### src/rtl/lcd_pkg.sv
// Shared definitions for the 8080-style LCD bus receiver.
//   - Command codes recognised by the receiver.
//   - Receiver state encoding (RAMWRC reuses the RAMWR state).
//   - RGB565 packing / field slice helpers.
package lcd_pkg;

  localparam logic [7:0] CMD_SWRESET = 8'h01;
  localparam logic [7:0] CMD_CASET   = 8'h2A;
  localparam logic [7:0] CMD_PASET   = 8'h2B;
  localparam logic [7:0] CMD_RAMWR   = 8'h2C;
  localparam logic [7:0] CMD_RAMWRC  = 8'h3C;

  typedef enum logic [2:0] {
    IDLE,
    CASET,
    PASET,
    RAMWR,
    SKIP
  } lcd_rx_state_t;

  // First bus byte carries the upper half of the RGB565 word.
  function automatic logic [15:0] rgb565_pack(input logic [7:0] hi, input logic [7:0] lo);
    return {hi, lo};
  endfunction

  function automatic logic [4:0] rgb565_r(input logic [15:0] p);
    return p[15:11];
  endfunction

  function automatic logic [5:0] rgb565_g(input logic [15:0] p);
    return p[10:5];
  endfunction

  function automatic logic [4:0] rgb565_b(input logic [15:0] p);
    return p[4:0];
  endfunction

endpackage

### src/rtl/lcd_bus_sync.sv
// Synchronizer for the asynchronous LCD bus pins plus write-strobe edge detect.
// Ports:
//   clk, resetN          sampling clock, async active-low reset
//   db_i, wr_i, d_c_i,   raw bus pins
//   rd_i, rst_i
//   db_s, d_c_s          data byte and D/C from the final synchronizer stage
//   rd_s, rst_s          synchronized read strobe and panel reset (active low)
//   wr_evt               one-cycle pulse on a synchronized wr rising edge
module lcd_bus_sync #(
  parameter int SYNC_STAGES = 2
) (
  input  logic       clk,
  input  logic       resetN,
  input  logic [7:0] db_i,
  input  logic       wr_i,
  input  logic       d_c_i,
  input  logic       rd_i,
  input  logic       rst_i,
  output logic [7:0] db_s,
  output logic       d_c_s,
  output logic       rd_s,
  output logic       rst_s,
  output logic       wr_evt
);

  localparam int W = 12;
  // Idle bus levels {rst, rd, d_c, wr, db}: strobes and panel reset high, so
  // leaving reset never fakes a write edge, a read or a soft reset.
  localparam logic [W-1:0] REST_LVL = {1'b1, 1'b1, 1'b0, 1'b1, 8'h00};

  logic [W-1:0] sync_q [SYNC_STAGES];
  logic         wr_prev_q;

  always_ff @(posedge clk or negedge resetN) begin
    if (!resetN) begin
      for (int i = 0; i < SYNC_STAGES; i++) sync_q[i] <= REST_LVL;
      wr_prev_q <= 1'b1;
    end else begin
      sync_q[0] <= {rst_i, rd_i, d_c_i, wr_i, db_i};
      for (int i = 1; i < SYNC_STAGES; i++) sync_q[i] <= sync_q[i-1];
      wr_prev_q <= sync_q[SYNC_STAGES-1][8];
    end
  end

  // All fields leave the same stage, so db/d_c line up with the wr edge.
  assign db_s   = sync_q[SYNC_STAGES-1][7:0];
  assign d_c_s  = sync_q[SYNC_STAGES-1][9];
  assign rd_s   = sync_q[SYNC_STAGES-1][10];
  assign rst_s  = sync_q[SYNC_STAGES-1][11];
  assign wr_evt = sync_q[SYNC_STAGES-1][8] & ~wr_prev_q;

endmodule

### src/rtl/lcd_8080_receiver.sv
// Panel-side responder for the 8-bit 8080 LCD bus. Decodes CASET/PASET window
// commands and RAMWR/RAMWRC pixel streams, emitting one pixel per two bytes.
// Ports:
//   clk, resetN                  100 MHz clock, async active-low reset
//   lcd_db/wr/d_c/rd/reset       asynchronous bus pins
//   pix_valid, pix_x/y, pix_rgb  pixel write pulse with position and colour
//   cmd_valid, cmd_code          pulse per command byte, last command
//   frame_done                   pulse with the pixel that wraps past (xe,ye)
//   bus_err                      sticky: read strobe seen
module lcd_8080_receiver
  import lcd_pkg::*;
#(
  parameter int PANEL_W     = 320,
  parameter int PANEL_H     = 240,
  parameter int SYNC_STAGES = 2
) (
  input  logic                       clk,
  input  logic                       resetN,
  input  logic [7:0]                 lcd_db,
  input  logic                       lcd_wr,
  input  logic                       lcd_d_c,
  input  logic                       lcd_rd,
  input  logic                       lcd_reset,
  output logic                       pix_valid,
  output logic [$clog2(PANEL_W)-1:0] pix_x,
  output logic [$clog2(PANEL_H)-1:0] pix_y,
  output logic [15:0]                pix_rgb,
  output logic                       cmd_valid,
  output logic [7:0]                 cmd_code,
  output logic                       frame_done,
  output logic                       bus_err
);

  localparam int XW = $clog2(PANEL_W);
  localparam int YW = $clog2(PANEL_H);
  localparam logic [XW-1:0] X_MAX = XW'(PANEL_W - 1);
  localparam logic [YW-1:0] Y_MAX = YW'(PANEL_H - 1);

  logic [7:0] db_s;
  logic       d_c_s, rd_s, rst_s, wr_evt;

  lcd_bus_sync #(.SYNC_STAGES(SYNC_STAGES)) u_sync (
    .clk   (clk),
    .resetN(resetN),
    .db_i  (lcd_db),
    .wr_i  (lcd_wr),
    .d_c_i (lcd_d_c),
    .rd_i  (lcd_rd),
    .rst_i (lcd_reset),
    .db_s  (db_s),
    .d_c_s (d_c_s),
    .rd_s  (rd_s),
    .rst_s (rst_s),
    .wr_evt(wr_evt)
  );

  function automatic logic [XW-1:0] clip_x(input logic [15:0] v);
    if (v > 16'(PANEL_W - 1)) return X_MAX;
    return v[XW-1:0];
  endfunction

  function automatic logic [YW-1:0] clip_y(input logic [15:0] v);
    if (v > 16'(PANEL_H - 1)) return Y_MAX;
    return v[YW-1:0];
  endfunction

  lcd_rx_state_t state_q, state_d;
  logic [XW-1:0] xs_q, xs_d, xe_q, xe_d, x_q, x_d, pix_x_q, pix_x_d;
  logic [YW-1:0] ys_q, ys_d, ye_q, ye_d, y_q, y_d, pix_y_q, pix_y_d;
  logic [23:0]   par_q, par_d;   // first three params: SC_hi, SC_lo, EC_hi
  logic [2:0]    cnt_q, cnt_d;
  logic [7:0]    hi_q, hi_d, cmd_code_q, cmd_code_d;
  logic          half_q, half_d;
  logic [15:0]   pix_rgb_q, pix_rgb_d;
  logic          pix_valid_q, pix_valid_d, cmd_valid_q, cmd_valid_d;
  logic          frame_done_q, frame_done_d, bus_err_q, bus_err_d;
  logic [15:0]   sc, ec;
  logic [XW-1:0] cx_lo, cx_hi;
  logic [YW-1:0] cy_lo, cy_hi;

  // State register
  always_ff @(posedge clk or negedge resetN) begin
    if (!resetN) state_q <= IDLE;
    else         state_q <= state_d;
  end

  // Next-state logic
  always_comb begin
    state_d = state_q;
    if (!rst_s) begin
      state_d = IDLE;
    end else if (wr_evt) begin
      if (!d_c_s) begin
        case (db_s)
          CMD_CASET:              state_d = CASET;
          CMD_PASET:              state_d = PASET;
          CMD_RAMWR, CMD_RAMWRC:  state_d = RAMWR;
          CMD_SWRESET:            state_d = IDLE;
          default:                state_d = SKIP;
        endcase
      end else if ((state_q == CASET || state_q == PASET) && cnt_q == 3'd3) begin
        state_d = SKIP;
      end
    end
  end

  assign sc    = par_q[23:8];
  assign ec    = {par_q[7:0], db_s};
  assign cx_lo = clip_x(sc);
  assign cx_hi = clip_x(ec);
  assign cy_lo = clip_y(sc);
  assign cy_hi = clip_y(ec);

  // Datapath and output logic
  always_comb begin
    xs_d = xs_q; xe_d = xe_q; ys_d = ys_q; ye_d = ye_q;
    x_d = x_q; y_d = y_q; par_d = par_q; cnt_d = cnt_q;
    hi_d = hi_q; half_d = half_q;
    pix_x_d = pix_x_q; pix_y_d = pix_y_q; pix_rgb_d = pix_rgb_q;
    cmd_code_d = cmd_code_q;
    pix_valid_d = 1'b0; cmd_valid_d = 1'b0; frame_done_d = 1'b0;
    bus_err_d = bus_err_q | ~rd_s;

    if (!rst_s) begin
      // Soft reset wins over a simultaneous write; only bus_err survives.
      xs_d = '0; xe_d = X_MAX; ys_d = '0; ye_d = Y_MAX;
      x_d = '0; y_d = '0; par_d = '0; cnt_d = '0; hi_d = '0; half_d = 1'b0;
      pix_x_d = '0; pix_y_d = '0; pix_rgb_d = '0; cmd_code_d = '0;
    end else if (wr_evt) begin
      if (!d_c_s) begin
        cmd_valid_d = 1'b1;
        cmd_code_d  = db_s;
        half_d      = 1'b0;
        cnt_d       = '0;
        if (db_s == CMD_RAMWR) begin
          x_d = xs_q;
          y_d = ys_q;
        end else if (db_s == CMD_SWRESET) begin
          xs_d = '0; xe_d = X_MAX; ys_d = '0; ye_d = Y_MAX;
          x_d = '0; y_d = '0;
        end
      end else begin
        case (state_q)
          CASET, PASET: begin
            if (cnt_q != 3'd4) cnt_d = cnt_q + 3'd1;
            case (cnt_q)
              3'd0: par_d[23:16] = db_s;
              3'd1: par_d[15:8]  = db_s;
              3'd2: par_d[7:0]   = db_s;
              3'd3: begin
                if (state_q == CASET) begin
                  xs_d = cx_lo;
                  xe_d = (cx_lo > cx_hi) ? cx_lo : cx_hi;
                end else begin
                  ys_d = cy_lo;
                  ye_d = (cy_lo > cy_hi) ? cy_lo : cy_hi;
                end
              end
              default: ;
            endcase
          end
          RAMWR: begin
            if (!half_q) begin
              hi_d   = db_s;
              half_d = 1'b1;
            end else begin
              half_d      = 1'b0;
              pix_valid_d = 1'b1;
              pix_rgb_d   = rgb565_pack(hi_q, db_s);
              pix_x_d     = x_q;
              pix_y_d     = y_q;
              if (x_q == xe_q) begin
                x_d = xs_q;
                if (y_q == ye_q) begin
                  y_d          = ys_q;
                  frame_done_d = 1'b1;
                end else begin
                  y_d = y_q + YW'(1);
                end
              end else begin
                x_d = x_q + XW'(1);
              end
            end
          end
          default: ;
        endcase
      end
    end
  end

  always_ff @(posedge clk or negedge resetN) begin
    if (!resetN) begin
      xs_q <= '0; xe_q <= X_MAX; ys_q <= '0; ye_q <= Y_MAX;
      x_q <= '0; y_q <= '0; par_q <= '0; cnt_q <= '0;
      hi_q <= '0; half_q <= 1'b0;
      pix_x_q <= '0; pix_y_q <= '0; pix_rgb_q <= '0; cmd_code_q <= '0;
      pix_valid_q <= 1'b0; cmd_valid_q <= 1'b0; frame_done_q <= 1'b0;
      bus_err_q <= 1'b0;
    end else begin
      xs_q <= xs_d; xe_q <= xe_d; ys_q <= ys_d; ye_q <= ye_d;
      x_q <= x_d; y_q <= y_d; par_q <= par_d; cnt_q <= cnt_d;
      hi_q <= hi_d; half_q <= half_d;
      pix_x_q <= pix_x_d; pix_y_q <= pix_y_d; pix_rgb_q <= pix_rgb_d;
      cmd_code_q <= cmd_code_d;
      pix_valid_q <= pix_valid_d; cmd_valid_q <= cmd_valid_d;
      frame_done_q <= frame_done_d; bus_err_q <= bus_err_d;
    end
  end

  assign pix_valid  = pix_valid_q;
  assign pix_x      = pix_x_q;
  assign pix_y      = pix_y_q;
  assign pix_rgb    = pix_rgb_q;
  assign cmd_valid  = cmd_valid_q;
  assign cmd_code   = cmd_code_q;
  assign frame_done = frame_done_q;
  assign bus_err    = bus_err_q;

endmodule

### config.mk
export PLATFORM = asap7
export DESIGN_NAME = lcd_8080_receiver
export DESIGN_NICKNAME = d
export VERILOG_FILES = /design/src/rtl/lcd_pkg.sv /design/src/rtl/lcd_bus_sync.sv /design/src/rtl/lcd_8080_receiver.sv
export SDC_FILE = /design/constraint.sdc
export NUM_CORES = 1
export LEC_CHECK = 0
export BUFFER_PORTS_ARGS = -buffer_cell BUFx2_ASAP7_75t_R
export CAP_MARGIN = 5
export CORE_MARGIN = 1
export CORE_UTILIZATION = 50
export CORNER = BC
export CTS_CLUSTER_SIZE = 40
export DETAILED_ROUTE_END_ITERATION = 8
export PLACE_DENSITY = 0.68
export SLEW_MARGIN = 20
export SYNTH_ARGS = -nofsm -noshare
export SYNTH_HDL_FRONTEND = slang
export SYNTH_HIERARCHICAL = 1
export SYNTH_MINIMUM_KEEP_SIZE = 0
export SYNTH_SLANG_ARGS = --single-unit
### constraint.sdc
# times in ps, capacitances in fF
create_clock -name clk -period 540 [get_ports clk]
set_clock_uncertainty 15 [all_clocks]
set_input_delay 108 -clock clk [delete_from_list [all_inputs] [get_ports clk]]
set_output_delay 108 -clock clk [all_outputs]
set_load 2 [all_outputs]
==> results.sh <==
export IMPL_tns_ps=0
export IMPL_drt_wl_total_um=2540
export IMPL_power_mw=1.11
export IMPL_grt_max_degree=72
export IMPL_fin_ws_ps=199
export IMPL_max_clock_freq_mhz=2930
export IMPL_drv_slew=0
export IMPL_cp_startpoint="u_sync/db_s[6]"
export IMPL_cts_tree="done"
export IMPL_max_slew_margin_pct=20.3
export IMPL_setup_worst_path_end="y_q[0]"
export IMPL_io_buffer_count=58
export IMPL_r2r_start="u_sync/db_s[6]"
export IMPL_tightest_slew_ps=255
export IMPL_seq_power_share_pct=34.9
export IMPL_worstSetupEndpointType="flop"
export IMPL_clockBufferDepth=2
export IMPL_pwr_share_comb_pct=27.1
export IMPL_syn_instance_count=897
export IMPL_placed_area_sq_um=137
export IMPL_r2r_cells=8
export IMPL_cts_resized=0
export IMPL_ir_drop_v=0.00312
export IMPL_holdWs_ps=13.7
export IMPL_r2r_end="y_q[0]"
export IMPL_cts_root_buffer_cell="BUFx4"
export IMPL_switching_share_pct=37.7
export IMPL_synth_sequential_area_ratio_pct=47.8
export IMPL_start_kind="flop"
export IMPL_wl_m3_um=1290
export IMPL_min_period_ps=341
export IMPL_route_m4_wl_um=197
export IMPL_io_pin_count=59
export IMPL_htreeDepth=4
export IMPL_finalHoldViolations=0
export IMPL_fin_area_sq_um=143
export IMPL_netlist_area_sq_um=127
export IMPL_dpl_cell_count=1171
export IMPL_coreArea_sq_um=249
export IMPL_power_frac_clock_pct=38.0
export IMPL_layout_drive_gt1_share_pct=21.8
export IMPL_fin_cells=1203
export IMPL_drv_cap=0
export IMPL_diodes=0
export IMPL_drt_iter0_drc=245
export IMPL_status="complete, no violations"
export IMPL_rows=58
export IMPL_fin_nets=1088
export IMPL_yosys_cell_types_count=41
export IMPL_drtPass1Iterations=4
export IMPL_die_height_um=17.9
export IMPL_cellPowerDensity_nw_per_um2=7740
export IMPL_holdCritPathClass="flop to flop"
export IMPL_grt_ovfl_total=0
export IMPL_place_ws_ps=204
export IMPL_post_route_period_util_pct=63.2
export IMPL_cts_setup_buffers=0
export IMPL_synth_area_per_cell_sq_um=0.141
export IMPL_area_growth_pct=12.7
export IMPL_rsz0062_at_grt="no"
export IMPL_final_setup_viol_count=0
export IMPL_place_congestion=0.592
export IMPL_initial_core_util_pct=51.0
export IMPL_required_ps=573
export IMPL_internal_power_mw=0.689
export IMPL_numCtsBuffers=17
export IMPL_die_area_sq_um=321
export IMPL_async_reset_ff_share_pct=100
export IMPL_wl_per_cell_um=2.11
export IMPL_path_max_fanout=16
export IMPL_path_clk_slew_ps=14
export IMPL_final_util_pct=57.5
export IMPL_switchingPower_mw=0.417
export IMPL_grt_pass1_wl_um=4030
export IMPL_cts_sinks=160
export IMPL_reg2reg_slack_ps=199
export IMPL_worstPathArrival_ps=374
export IMPL_antenna_left=0
export IMPL_nFillCells=1349
export IMPL_synthFlopType="DFFASRHQNx1"
export IMPL_wl_m2_um=997
export IMPL_crit_type="flop to flop"
export IMPL_viasPerCell=7.30
export IMPL_drc_errors=0
export IMPL_ys_warn_count=33
export IMPL_place_hpwl_um=1800
export IMPL_num_vias=8778
export IMPL_grtUsageTotal_pct=9.63
export IMPL_grt_pass1_vias=7745
export IMPL_hold_buffers=0
export IMPL_synth_seq_cells=160
export IMPL_die_x_um=17.9
export IMPL_leakagePower_nw=68.9
export IMPL_insertion_delay_ps=63
==> synthesized netlist by cell type (2+ instances only) <==
cell type	instances	area, sq um
BUFx6f	3	0.437
OAI22x1	7	1.02
BUFx4f	2	0.233
TIEHIx1	2	0.0875
NOR2x1	35	3.06
DFFASRHQNx1	160	60.7
OR4x1	17	1.74
AOI21x1	14	1.63
AOI211x1	7	1.22
OA21x2	33	3.37
OA22x2	3	0.437
NAND2x1	50	4.37
OR5x1	11	1.28
XNOR2x2	14	2.25
OR3x1	46	4.02
AND3x1	43	3.76
AND2x2	24	2.10
OAI21x1	25	2.92
AND4x1	25	2.55
OA211x2	39	4.55
BUFx3	4	0.350
AO32x1	19	2.22
XOR2x2	11	1.76
OR2x2	9	0.787
INVx1	146	6.39
NAND3x1	5	0.802
AO21x1	68	5.95
AO221x1	4	0.583
AOI22x1	2	0.292
AO22x1	3	0.394
BUFx2	56	4.08
==> area by class of cell <==
| cell class | count | area (sq um) | area share [%] |
|---|---|---|---|
| well taps | 116 | 3.38 | 2.37 |
| multi-input cells | 523 | 54.5 | 38.1 |
| repair buffers | 65 | 4.91 | 3.44 |
| inverters | 147 | 6.47 | 4.53 |
| tie cells | 160 | 7.00 | 4.89 |
| clock buffers | 19 | 3.83 | 2.68 |
| clock inverters | 13 | 2.23 | 1.56 |
| flip-flops and latches | 160 | 60.7 | 42.4 |
==> critical path, cell delays in order, from the launching register on <==
cell and delay (ps):
DFFASRHQNx1 39, INVx1 35, OR4x1 24, OR5x1 19, AND2x2 21, AOI221x1 62, NAND2x1 61, AO221x1 27
OA21x2 16
==> how the worst min path moves through the flow <==
stage	start	endpoint	slack, ps	cells past startpoint
floorplan	u_sync/sync_q[21]	u_sync/d_c_s	16	1
global placement	u_sync/sync_q[13]	u_sync/db_s[1]	16	1
detailed placement	u_sync/sync_q[14]	u_sync/db_s[2]	16	1
CTS	u_sync/sync_q[12]	u_sync/db_s[0]	13	1
global route	u_sync/sync_q[17]	u_sync/db_s[5]	15	1
finish	u_sync/sync_q[12]	u_sync/db_s[0]	14	1
==> power groups by stage <==
stage | Combinational, mW | Sequential [mW] | Clock [mW]
detailed placement | 0.297 | 0.394 | 0
global placement | 0.295 | 0.394 | 0
CTS | 0.297 | 0.386 | 0.427
floorplan | 0.289 | 0.379 | 0
global route | 0.313 | 0.389 | 0.438
finish | 0.300 | 0.386 | 0.420
==> per-layer routing <==
| layer | GRT usage, % | up-vias | share of wire [%] |
|---|---|---|---|
| M7 | 0 | - | 0 |
| M6 | 0 | 0 | 0 |
| M5 | 2.19 | 0 | 2.2 |
| M4 | 1.92 | 59 | 7.8 |
| M3 | 19.7 | 522 | 51 |
| M2 | 23.3 | 4960 | 39 |
| M1 | - | 3237 | - |
==> state kept, by name (all words and copies together) (netlist names), 9 cells and up <==
register       count
xe_q               9
u_sync/sync_q     13
xs_q               9
par_q             24
pix_x              9
x_q                9
pix_rgb           16
==> logic make-up after synthesis <==
group                    after synthesis  share of synthesized area, %
other                                  2                        0.0690
AND/OR/NAND/NOR                      271                          20.0
adder cells (fa/ha/maj)                1                         0.103
XOR/XNOR                              26                          3.30
buffers and inverters                212                          9.13
flip-flops                           160                          47.8
AO/OA/AOI/OAI                        225                          19.5
==> cells in the final DEF, fill, tap and decap left out, types with 16 or more instances in the layout <==
cell type	instances
OAI21x1	25
AND2x2	24
AND3x1	43
NOR2x1	35
OR3x1	46
BUFx2	57
AO21x1	68
INVx1	146
AO32x1	19
TIEHIx1	160
OR4x1	17
OA211x2	39
OA21x2	33
BUFx10	16
AND4x1	25
DFFASRHQNx1	160
NAND2x1	50
(Power assumes the default switching activity.)
